==> src/rtl/seg_scan_ctrl.sv <==
// Time-multiplexed hex 7-segment scan controller with a double-buffered
// byte-write path that commits at frame boundaries and per-slot blanking.
module seg_scan_ctrl #(
    parameter int DIGITS   = 4,
    parameter int PRESCALE = 50000,
    parameter int BLANK    = 500
) (
    input  logic              clkIN,
    input  logic              rstIN,
    input  logic              wrIN,
    input  logic [7:0]        wrDataIN,
    input  logic              blankIN,
    output logic [6:0]        segOUT,
    output logic [DIGITS-1:0] digOUT,
    output logic              pendOUT,
    output logic              frameOUT
);

    localparam int BW = 4 * DIGITS;
    localparam int CW = $clog2(PRESCALE);
    localparam int SW = $clog2(DIGITS);

    localparam logic [CW-1:0] CNT_LAST   = CW'(PRESCALE - 1);
    localparam logic [CW-1:0] BLANK_LAST = CW'(BLANK - 1);
    localparam logic [SW-1:0] SLOT_LAST  = SW'(DIGITS - 1);

    typedef enum logic {
        ST_BLANK,
        ST_SHOW
    } state_t;

    state_t            state_q, state_d;
    logic [CW-1:0]     cnt_q, cnt_d;
    logic [SW-1:0]     slot_q, slot_d;
    logic [BW-1:0]     shadow_q, shadow_d;
    logic [BW-1:0]     active_q, active_d;
    logic              pend_q, pend_d;
    logic              frame_q, frame_d;
    logic [6:0]        seg_q, seg_d;
    logic [DIGITS-1:0] dig_q, dig_d;

    logic [BW-1:0]     shadow_shift;
    logic [BW-1:0]     active_shr;
    logic [3:0]        nibble;
    logic              last_cnt;
    logic              commit;

    // With only two digits the whole shadow is replaced by the new byte.
    generate
        if (DIGITS == 2) begin : g_shift_two
            assign shadow_shift = wrDataIN;
        end else begin : g_shift_many
            assign shadow_shift = {shadow_q[BW-9:0], wrDataIN};
        end
    endgenerate

    function automatic logic [6:0] hex7(input logic [3:0] n);
        case (n)
            4'h0:    hex7 = 7'b1111110;
            4'h1:    hex7 = 7'b0110000;
            4'h2:    hex7 = 7'b1101101;
            4'h3:    hex7 = 7'b1111001;
            4'h4:    hex7 = 7'b0110011;
            4'h5:    hex7 = 7'b1011011;
            4'h6:    hex7 = 7'b1011111;
            4'h7:    hex7 = 7'b1110000;
            4'h8:    hex7 = 7'b1111111;
            4'h9:    hex7 = 7'b1111011;
            4'hA:    hex7 = 7'b1110111;
            4'hB:    hex7 = 7'b0011111;
            4'hC:    hex7 = 7'b0001101;
            4'hD:    hex7 = 7'b0111101;
            4'hE:    hex7 = 7'b1001111;
            default: hex7 = 7'b1000111;
        endcase
    endfunction

    always_comb begin
        state_d  = state_q;
        cnt_d    = cnt_q;
        slot_d   = slot_q;
        shadow_d = shadow_q;
        active_d = active_q;
        pend_d   = pend_q;

        last_cnt = (cnt_q == CNT_LAST);
        if (last_cnt) begin
            cnt_d   = '0;
            state_d = ST_BLANK;
            slot_d  = (slot_q == SLOT_LAST) ? '0 : slot_q + 1'b1;
        end else begin
            cnt_d = cnt_q + 1'b1;
            if (state_q == ST_BLANK && cnt_q == BLANK_LAST) begin
                state_d = ST_SHOW;
            end
        end

        // Outputs trail the scan registers by one edge, so the commit edge is
        // the one that ends the cycle in which frameOUT is visible.
        commit = frame_q && (pend_q || wrIN);
        if (wrIN) begin
            shadow_d = shadow_shift;
            pend_d   = 1'b1;
        end
        if (commit) begin
            active_d = shadow_d;
            pend_d   = 1'b0;
        end

        frame_d    = (slot_q == SLOT_LAST) && last_cnt;
        active_shr = active_q >> {slot_q, 2'b00};
        nibble     = active_shr[3:0];

        seg_d = '0;
        dig_d = '0;
        if (state_q == ST_SHOW && !blankIN) begin
            seg_d = hex7(nibble);
            dig_d = {{(DIGITS-1){1'b0}}, 1'b1} << slot_q;
        end
    end

    always_ff @(posedge clkIN or posedge rstIN) begin
        if (rstIN) begin
            state_q  <= ST_BLANK;
            cnt_q    <= '0;
            slot_q   <= '0;
            shadow_q <= '0;
            active_q <= '0;
            pend_q   <= 1'b0;
            frame_q  <= 1'b0;
            seg_q    <= '0;
            dig_q    <= '0;
        end else begin
            state_q  <= state_d;
            cnt_q    <= cnt_d;
            slot_q   <= slot_d;
            shadow_q <= shadow_d;
            active_q <= active_d;
            pend_q   <= pend_d;
            frame_q  <= frame_d;
            seg_q    <= seg_d;
            dig_q    <= dig_d;
        end
    end

    assign segOUT   = seg_q;
    assign digOUT   = dig_q;
    assign pendOUT  = pend_q;
    assign frameOUT = frame_q;

endmodule

==> config.mk <==
export PLATFORM = ihp-sg13g2
export DESIGN_NAME = seg_scan_ctrl
export DESIGN_NICKNAME = d
export VERILOG_FILES = /design/src/rtl/seg_scan_ctrl.sv
export SDC_FILE = /design/constraint.sdc
export NUM_CORES = 1
export LEC_CHECK = 0
export BUFFER_PORTS_ARGS = -buffer_cell sg13g2_buf_1
export CAP_MARGIN = 20
export CORE_MARGIN = 20
export CORE_UTILIZATION = 62
export DETAILED_ROUTE_END_ITERATION = 8
export PLACE_DENSITY = 0.86
export REMOVE_ABC_BUFFERS = 1
export SLEW_MARGIN = 20
export SYNTH_ARGS = -nofsm -noshare
export SYNTH_HDL_FRONTEND = slang
export SYNTH_SLANG_ARGS = --single-unit
==> constraint.sdc <==
create_clock -name clkIN -period 2.97 [get_ports clkIN]
set_input_delay 0.1485 -clock clkIN [delete_from_list [all_inputs] [get_ports clkIN]]
set_output_delay 0.1485 -clock clkIN [all_outputs]
set_load 0.01 [all_outputs]
==> flow_metrics.env, run 1 <==
export IMPL_rows=23
export IMPL_clkSinkCount=64
export IMPL_synthesis_area_per_instance_um2=23.3
export IMPL_leakage_nw=175
export IMPL_synthDistinctLibCells=28
export IMPL_final_cell_mix="64 x dfrbpq_1, 43 x buf_1, 33 x mux2_1"
export IMPL_r2r_end="segOUT[3]$_DFF_PP0_"
export IMPL_peakVddDrop_mv=3.66
export IMPL_wl_um=6850
export IMPL_core_area_um2=7800
export IMPL_antenna_found_initial=0
export IMPL_fin_skew_ns=0.00375
export IMPL_firstDrtPassIters=4
export IMPL_fmax_mhz=781
export IMPL_synth_area_um2=5070
export IMPL_syn_inst=217
export IMPL_drtIter0Drc=68
export IMPL_ys_seq_area_share_pct=61.9
export IMPL_crit_arrival_ns=1.46
export IMPL_viasPerCell=6.48
export IMPL_layout_commonest_cell="dfrbpq_1"
export IMPL_numPortBuffers=24
export IMPL_crit_start="slot_q[1]$_DFFE_PP0P_"
export IMPL_wl_metal2_um=3490
export IMPL_dr_wl_metal3_um=3210
export IMPL_ioPinCount=25
export IMPL_setup_ws_ns=1.69
export IMPL_grtUsageTotal_pct=6.12
export IMPL_cts_hold_buf=0
export IMPL_nNetsFinal=281
export IMPL_ant_nets=0
export IMPL_status="finished, violations left"
export IMPL_grt_pass1_wl_um=11400
export IMPL_synth_warning_count=1
export IMPL_cp_end_kind="register"
export IMPL_drive_above_1_share_pct=7.49
export IMPL_failed_checks="fanout limit"
export IMPL_final_util_pct=72.3
export IMPL_die_x_um=130
export IMPL_grt_pass1_vias=1861
export IMPL_dr_wl_metal4_um=150
export IMPL_period_minus_slack_ns=1.28
export IMPL_reg2reg_slack_ns=1.69
export IMPL_grt_overflow=0
export IMPL_initial_utilization_pct=64.9
export IMPL_p_total_w=0.00186
export IMPL_fp_dieArea_um2=17000
export IMPL_synthToLayoutAreaGrowth_pct=11.4
export IMPL_placed_area_um2=5230
export IMPL_fin_area_um2=5640
export IMPL_power_density_nw_per_um2=330
export IMPL_tightest_slew_ns=0.236
export IMPL_clockBufferDepth=2
export IMPL_gp_congestion=0.496
export IMPL_reg2regPathDepth=5
export IMPL_cts_tree="built"
export IMPL_hold_viol=0
export IMPL_cp_max_fo=8
export IMPL_root_buffer="buf_4"
export IMPL_dp_worst_setup_slack_ns=1.63
export IMPL_fanout_violations=1
export IMPL_setup_tns_ns=0
export IMPL_drc=0
export IMPL_n_antenna_cell=0
export IMPL_grt_max_degree=17
export IMPL_finalCritPeriodShare_pct=43.1
export IMPL_setup_viol=0
export IMPL_maxCapViolCount=0
export IMPL_drv_slew=0
export IMPL_required_ns=3.15
export IMPL_timing_rr_start="slot_q[1]$_DFFE_PP0P_"
export IMPL_cts_clk_slew_worst_paths_ns=0.03
export IMPL_via_count=1729
export IMPL_nWellTaps=0
export IMPL_rsz0062_at_grt="no"
export IMPL_cts_resized=0
export IMPL_clk_latency_ns=0.33
export IMPL_ys_ff_latch=64
export IMPL_numCtsBuffers=17
export IMPL_htreeDepth=4
export IMPL_wl_per_cell_um=25.6
export IMPL_endpoint="segOUT[3]$_DFF_PP0_"
export IMPL_critical_path_class="register to register"
export IMPL_startpoint_type="register"
export IMPL_fp_dieH_um=130
export IMPL_min_path_type="input pin to register"
export IMPL_postCtsSetupBuffers=0
export IMPL_hpwl_um=4970
export IMPL_relSlewSlack_pct=90.6
[critical path, cell delays in order (launching register included)]
cell      delay (ns)
dfrbpq_1        0.32
mux4_1          0.32
buf_1           0.16
and2_1          0.11
a21o_1          0.11
a221oi_1        0.13
[power breakdown]
group / internal, W / switching [W]
Sequential: 0.00118 / 0.00000612
Combinational: 0.0000203 / 0.0000231
Clock: 0.000404 / 0.000222
Total: 0.00161 / 0.000251
[Yosys cell counts]
cell type,n,share of area (%)
buf_8,2,0.93
inv_1,11,1.2
buf_4,3,0.86
mux2_1,33,12
nand3b_1,1,0.25
nand2b_1,3,0.54
nor4_1,5,1.1
and2_1,2,0.36
o21ai_1,7,1.3
nor3_2,2,0.64
buf_1,1,0.14
or2_1,1,0.18
inv_2,1,0.14
and3_1,1,0.25
a221oi_1,3,0.86
dfrbpq_1,64,62
a21o_1,1,0.25
mux4_1,4,3.0
a21oi_1,4,0.72
nand3_1,3,0.54
nand2_1,7,1.0
xor2_1,4,1.1
nor2b_1,7,1.3
buf_2,5,0.90
nor2_1,15,2.1
xnor2_1,15,4.3
nand4_1,6,1.3
nor3_1,6,1.1
[cell type report]
cell class                      instances  area, µm²
Sequential cell                        64       3140
Timing Repair Buffer                   44        328
Inverter                               12       67.1
Multi-Input combinational cell        130       1720
Fill cell                             322       2160
Clock buffer                           17        392
[registers in the layout, indices dropped and copies added (netlist names)]
name      cells
active_q     16
cnt_q        16
digOUT        4
frameOUT      1
pendOUT       1
segOUT        7
shadow_q     16
slot_q        2
state_q       1
[metrics by stage]
stage / hold slack, ns / cells
after floorplan: 0.263 / 206
after global placement: 0.285 / 249
after detailed placement: 0.286 / 249
after CTS: 0.0122 / 266
after global routing: 0.00606 / 267
final: 0.0301 / 267
[per-layer routing]
metal / vias to the layer above / GRT usage (%) / share of wire, %
Metal5: - / 0 / 0
Metal4: 0 / 0 / 2.2
Metal3: 35 / 9.83 / 47
Metal2: 791 / 15.4 / 51
Metal1: 903 / - / -
[cells by family after synthesis]
group,count (synthesis),synth area share [%]
DFF,64,61.9
xor gates and xnor gates,19,5.44
muxes,37,14.8
buffers and inverters,23,4.15
and+or+nand+nor,59,10.6
AOI/OAI and AO/OA,15,3.08
[worst min path at each step]
| stage | startpoint | endpoint | cells after the start |
|---|---|---|---|
| 3_3_place_gp | state_q$_DFFE_PP0P_ | state_q$_DFFE_PP0P_ | 2 |
| 6_report | wrDataIN[5] | shadow_q[5]$_DFF_PP0_ | 2 |
| 5_1_grt | wrDataIN[0] | shadow_q[0]$_DFF_PP0_ | 2 |
| 4_1_cts | wrDataIN[6] | shadow_q[6]$_DFF_PP0_ | 2 |
| 3_5_place_dp | state_q$_DFFE_PP0P_ | state_q$_DFFE_PP0P_ | 2 |
| 2_1_floorplan | wrIN | pendOUT$_DFFE_PP0P_ | 2 |
Note: power is estimated with default switching activity, not from simulation.
==> run 2: changes to the inputs <==
Settings changed: CORE_UTILIZATION 62 to 58, PLACE_DENSITY 0.86 to 0.81.
Clock period 2.97 ns to 1.25 ns, I/O delays scaled along.
==> run 2 against run 1 <==
The run still ends with fanout limit unresolved; largest cell class unchanged; die area up 4.8%; largest power group unchanged; clock power grew 140%; critical endpoint is now segOUT[4]$_DFF_PP0_; flip-flop and latch count is the same; register-to-register slack got worse by 1.6 ns; fmax is 12% higher.
==> flow_metrics.env, run 2 (same netlist as run 1, synthesis figures left out) <==
export IMPL_nNetsFinal=300
export IMPL_grt_pass1_wl_um=11400
export IMPL_cts_clk_slew_worst_paths_ns=0.03
export IMPL_leakage_nw=202
export IMPL_fp_dieArea_um2=17800
export IMPL_cts_tree="built"
export IMPL_failed_checks="fanout limit"
export IMPL_r2r_end="segOUT[4]$_DFF_PP0_"
export IMPL_antenna_found_initial=0
export IMPL_htreeDepth=4
export IMPL_fin_skew_ns=0.00455
export IMPL_drv_slew=0
export IMPL_cp_max_fo=8
export IMPL_endpoint="segOUT[4]$_DFF_PP0_"
export IMPL_critical_path_class="register to register"
export IMPL_n_antenna_cell=0
export IMPL_clkSinkCount=64
export IMPL_via_count=1753
export IMPL_fmax_mhz=875
export IMPL_grtUsageTotal_pct=5.94
export IMPL_tightest_slew_ns=0.371
export IMPL_drtIter0Drc=82
export IMPL_status="finished, violations left"
export IMPL_maxCapViolCount=0
export IMPL_fanout_violations=1
export IMPL_hold_viol=0
export IMPL_setup_tns_ns=0
export IMPL_hold_ws_ns=0.0958
export IMPL_largestRegisters="active_q: 16 flops, cnt_q: 16 flops, shadow_q: 16 flops"
export IMPL_root_buffer="buf_4"
export IMPL_firstDrtPassIters=4
export IMPL_gp_congestion=0.474
export IMPL_core_area_um2=8450
export IMPL_setup_viol=0
export IMPL_reg2regPathDepth=5
export IMPL_grt_max_degree=17
export IMPL_required_ns=1.45
export IMPL_rsz0062_at_grt="no"
export IMPL_power_density_nw_per_um2=753
export IMPL_cp_end_kind="register"
export IMPL_nWellTaps=0
export IMPL_period_minus_slack_ns=1.14
export IMPL_fp_dieH_um=133
export IMPL_clk_latency_ns=0.33
export IMPL_viasPerCell=6.13
export IMPL_startpoint_type="register"
export IMPL_ioPinCount=25
export IMPL_finalCritPeriodShare_pct=91.4
export IMPL_drive_above_1_share_pct=9.44
export IMPL_numCtsBuffers=17
export IMPL_grt_overflow=0
export IMPL_wl_um=6830
export IMPL_numPortBuffers=24
export IMPL_timing_rr_start="slot_q[0]$_DFFE_PP0P_"
export IMPL_wl_per_cell_um=23.9
export IMPL_reg2reg_slack_ns=0.11
export IMPL_synthToLayoutAreaGrowth_pct=16.7
export IMPL_relSlewSlack_pct=85.2
export IMPL_clockBufferDepth=2
export IMPL_final_cell_mix="64 x dfrbpq_1, 47 x buf_1, 33 x mux2_1"
export IMPL_initial_utilization_pct=60.0
export IMPL_crit_arrival_ns=1.34
export IMPL_min_path_type="input pin to register"
export IMPL_rows=24
export IMPL_drc=0
export IMPL_peakVddDrop_mv=12.2
export IMPL_hpwl_um=4920
export IMPL_crit_start="slot_q[0]$_DFFE_PP0P_"
export IMPL_grt_pass1_vias=1834
export IMPL_cts_resized=0
export IMPL_layout_commonest_cell="dfrbpq_1"
export IMPL_ant_nets=0
export IMPL_die_x_um=133
## run 2: routing by layer
metal,vias to the layer above,wire length (µm),track usage (%),share of wire [%]
Metal5,-,0,0,0
Metal4,0,101,0,1.5
Metal3,23,3110,9.50,45
Metal2,776,3630,14.9,53
Metal1,954,-,-,-
## run 2: per-stage QoR
step	util, %	cells	worst slack (ns)	power (W)	area (µm²)
2_1_floorplan	-	206	-0.141	0.00292	4920
3_3_place_gp	63.2	256	0.138	0.00296	5340
3_5_place_dp	63.2	256	0.0704	0.00296	5340
4_1_cts	69.6	282	0.0664	0.00448	5880
5_1_grt	70.0	286	0.0156	0.00457	5910
6_report	70.0	286	0.107	0.00445	5910
## run 2: report_power, final
part           internal, W  switching, W
Combinational    0.0000669     0.0000568
Clock             0.000962      0.000536
Sequential         0.00281     0.0000133
## run 2: critical path: stages (launching register included)
cell	delay, ns
dfrbpq_1	0.31
mux4_1	0.35
buf_1	0.16
nand2_1	0.08
nor2b_1	0.04
nor3_1	0.09
## run 2: what timing repair did
| action | CTS | global route |
|---|---|---|
| endpoints found under the hold margin | 10 | 0 |
| hold buffers | 9 | 0 |
| endpoints found under the setup margin | 0 | 1 |
| setup buffers | 0 | 4 |
## run 2: worst min path at each step
stage | from | end | slack (ns) | depth (start not counted)
after global routing | wrIN | pendOUT$_DFFE_PP0P_ | 0.09 | 4
after global placement | wrDataIN[3] | shadow_q[3]$_DFF_PP0_ | 0.27 | 2
after detailed placement | wrDataIN[3] | shadow_q[3]$_DFF_PP0_ | 0.27 | 2
after floorplan | wrIN | pendOUT$_DFFE_PP0P_ | 0.18 | 2
final | wrIN | pendOUT$_DFFE_PP0P_ | 0.1 | 4
after CTS | wrIN | pendOUT$_DFFE_PP0P_ | 0.09 | 4
## run 2: cell type report
class | count | area (µm²)
Clock buffer | 17 | 392
Fill cell | 357 | 2540
Inverter | 12 | 67.1
Multi-Input combinational cell | 130 | 1720
Sequential cell | 64 | 3140
Timing Repair Buffer | 63 | 595
==> run 3: changes to the inputs <==
Settings changed: ABC_CLOCK_PERIOD_IN_PS set to 1250, CORE_ASPECT_RATIO set to 1.75.
==> run 3 against run 2 <==
The run still ends with fanout limit unresolved; setup slack got worse by 0.053 ns; via count is 4.4% higher; critical path depth is 1 higher; clock power about the same; total power is 0.13% higher; cell count grew 0.70%; cell area decreased by 0.46%; clock-buffer cell count did not move; worst hold slack got worse by 0.057 ns; wire length is 7.3% higher; critical path type unchanged; largest cell class unchanged.
==> flow_metrics.env, run 3 (same netlist as run 1, synthesis figures left out) <==
export IMPL_final_cell_mix="63 x dfrbpq_1, 49 x buf_1, 33 x mux2_1"
export IMPL_failed_checks="fanout limit"
export IMPL_wl_um=7330
export IMPL_finalCritPeriodShare_pct=95.6
export IMPL_core_area_um2=8210
export IMPL_maxCapViolCount=0
export IMPL_grt_max_degree=17
export IMPL_relSlewSlack_pct=89.8
export IMPL_hpwl_um=5550
export IMPL_drv_slew=0
export IMPL_seqCellArea_um2=3140
export IMPL_required_ns=1.46
export IMPL_numCtsBuffers=17
export IMPL_min_path_type="input pin to async pin"
export IMPL_grt_pass1_vias=1813
export IMPL_drtIter0Drc=96
export IMPL_leakage_nw=185
export IMPL_htreeDepth=4
export IMPL_multi_input_area_um2=1720
export IMPL_numPortBuffers=24
export IMPL_dr_wl_metal4_um=192
export IMPL_cts_tree="built"
export IMPL_crit_arrival_ns=1.40
export IMPL_power_density_nw_per_um2=757
export IMPL_setup_ws_ns=0.0544
export IMPL_ioPinCount=25
export IMPL_firstDrtPassIters=4
export IMPL_die_x_um=111
export IMPL_fp_dieH_um=164
export IMPL_largestRegisters="active_q: 16 flops, cnt_q: 16 flops, shadow_q: 16 flops"
export IMPL_drive_above_1_share_pct=9.72
export IMPL_dr_wl_metal3_um=2720
export IMPL_via_count=1830
export IMPL_fmax_mhz=836
export IMPL_setup_viol=0
export IMPL_critical_path_class="register to register"
export IMPL_period_minus_slack_ns=1.20
export IMPL_clk_latency_ns=0.33
export IMPL_cp_end_kind="register"
export IMPL_wl_metal2_um=4420
export IMPL_ant_nets=0
export IMPL_nWellTaps=0
export IMPL_wl_per_cell_um=25.5
export IMPL_rows=31
export IMPL_dp_worst_setup_slack_ns=0.0361
export IMPL_gp_congestion=0.488
export IMPL_p_total_w=0.00446
export IMPL_fin_skew_ns=0.00513
export IMPL_viasPerCell=6.35
export IMPL_drc=0
export IMPL_grt_overflow=0
export IMPL_peakVddDrop_mv=5.40
export IMPL_tightest_slew_ns=0.256
export IMPL_nNetsFinal=302
export IMPL_rsz0062_at_grt="no"
export IMPL_synthToLayoutAreaGrowth_pct=16.1
export IMPL_cp_max_fo=7
export IMPL_clockBufferDepth=2
export IMPL_highest_layer="Metal4"
export IMPL_root_buffer="buf_4"
export IMPL_grtUsageTotal_pct=6.16
export IMPL_antenna_found_initial=0
export IMPL_layout_commonest_cell="dfrbpq_1"
export IMPL_status="finished, violations left"
export IMPL_hold_viol=0
export IMPL_fp_dieArea_um2=18100
export IMPL_startpoint_type="register"
export IMPL_grt_pass1_wl_um=11700
export IMPL_clkSinkCount=64
export IMPL_initial_utilization_pct=61.7
export IMPL_fanout_violations=1
export IMPL_n_fill_cell=357
export IMPL_final_util_pct=71.6
export IMPL_n_antenna_cell=0
export IMPL_cts_clk_slew_worst_paths_ns=0.03
-- run 3: cell types whose count changed in the layout (fill, tap and decap cells not counted) --
| cell | previous run | this run |
|---|---|---|
| buf_2 | 4 | 7 |
| buf_8 | 19 | 16 |
| buf_1 | 47 | 49 |
| dfrbpq_1 | 64 | 63 |
| dfrbpq_2 | 0 | 1 |
-- run 3: worst paths after layout --
path                       cells after the start                  start                       to  slack (ns)
max                                            6  slot_q[0]$_DFFE_PP0P_      segOUT[1]$_DFF_PP0_        0.05
min                                            2                  rstIN  active_q[3]$_DFFE_PP0P_        0.04
max reg2reg                                    6  slot_q[0]$_DFFE_PP0P_      segOUT[1]$_DFF_PP0_        0.05
min reg2reg                                    1     frameOUT$_DFF_PP0_      pendOUT$_DFFE_PP0P_        0.27
max in group asynchronous                      4                  rstIN      digOUT[3]$_DFF_PP0_        0.77
min in group clkIN                             3                   wrIN    shadow_q[3]$_DFF_PP0_        0.12
-- run 3: where the power goes --
group | internal (W) | switching, W
Combinational | 0.0000660 | 0.0000593
Clock | 0.000961 | 0.000540
Sequential | 0.00281 | 0.0000139
Total | 0.00384 | 0.000614
-- run 3: layer usage --
layer   global-route usage (%)  vias up
Metal1                       -      954
Metal2                    18.3      831
Metal3                    7.83       45
Metal4                       0        0
Metal5                       0        -
-- run 3: cell type report --
cell class / instances / share of cell area (%)
Clock buffer: 17 / 6.66
Multi-Input combinational cell: 130 / 29.2
Inverter: 12 / 1.14
Sequential cell: 64 / 53.3
Timing Repair Buffer: 65 / 9.62
-- run 3: repair_timing --
action | 4_1_cts | 5_1_grt
hold buffers | 9 | 0
endpoints found under the setup margin | 0 | 5
setup buffers | 0 | 0
resized for setup | 0 | 1
endpoints found under the hold margin | 12 | 0
-- run 3: critical path: stages, from the launching register on --
cell      delay [ns]
dfrbpq_1        0.29
mux4_1          0.23
buf_1           0.15
buf_1           0.14
nand2_1         0.08
o21ai_1         0.13
a21oi_1         0.05
-- run 3: stage by stage --
| step | setup TNS [ns] | hold slack [ns] | instances | cell area [µm²] |
|---|---|---|---|---|
| floorplan | -9.04 | 0.177 | 206 | 4920 |
| global placement | 0 | 0.259 | 262 | 5340 |
| detailed placement | 0 | 0.262 | 262 | 5340 |
| CTS | 0 | 0.0296 | 288 | 5880 |
| global route | 0 | 0.0306 | 288 | 5880 |
| finish | 0 | 0.0387 | 288 | 5880 |
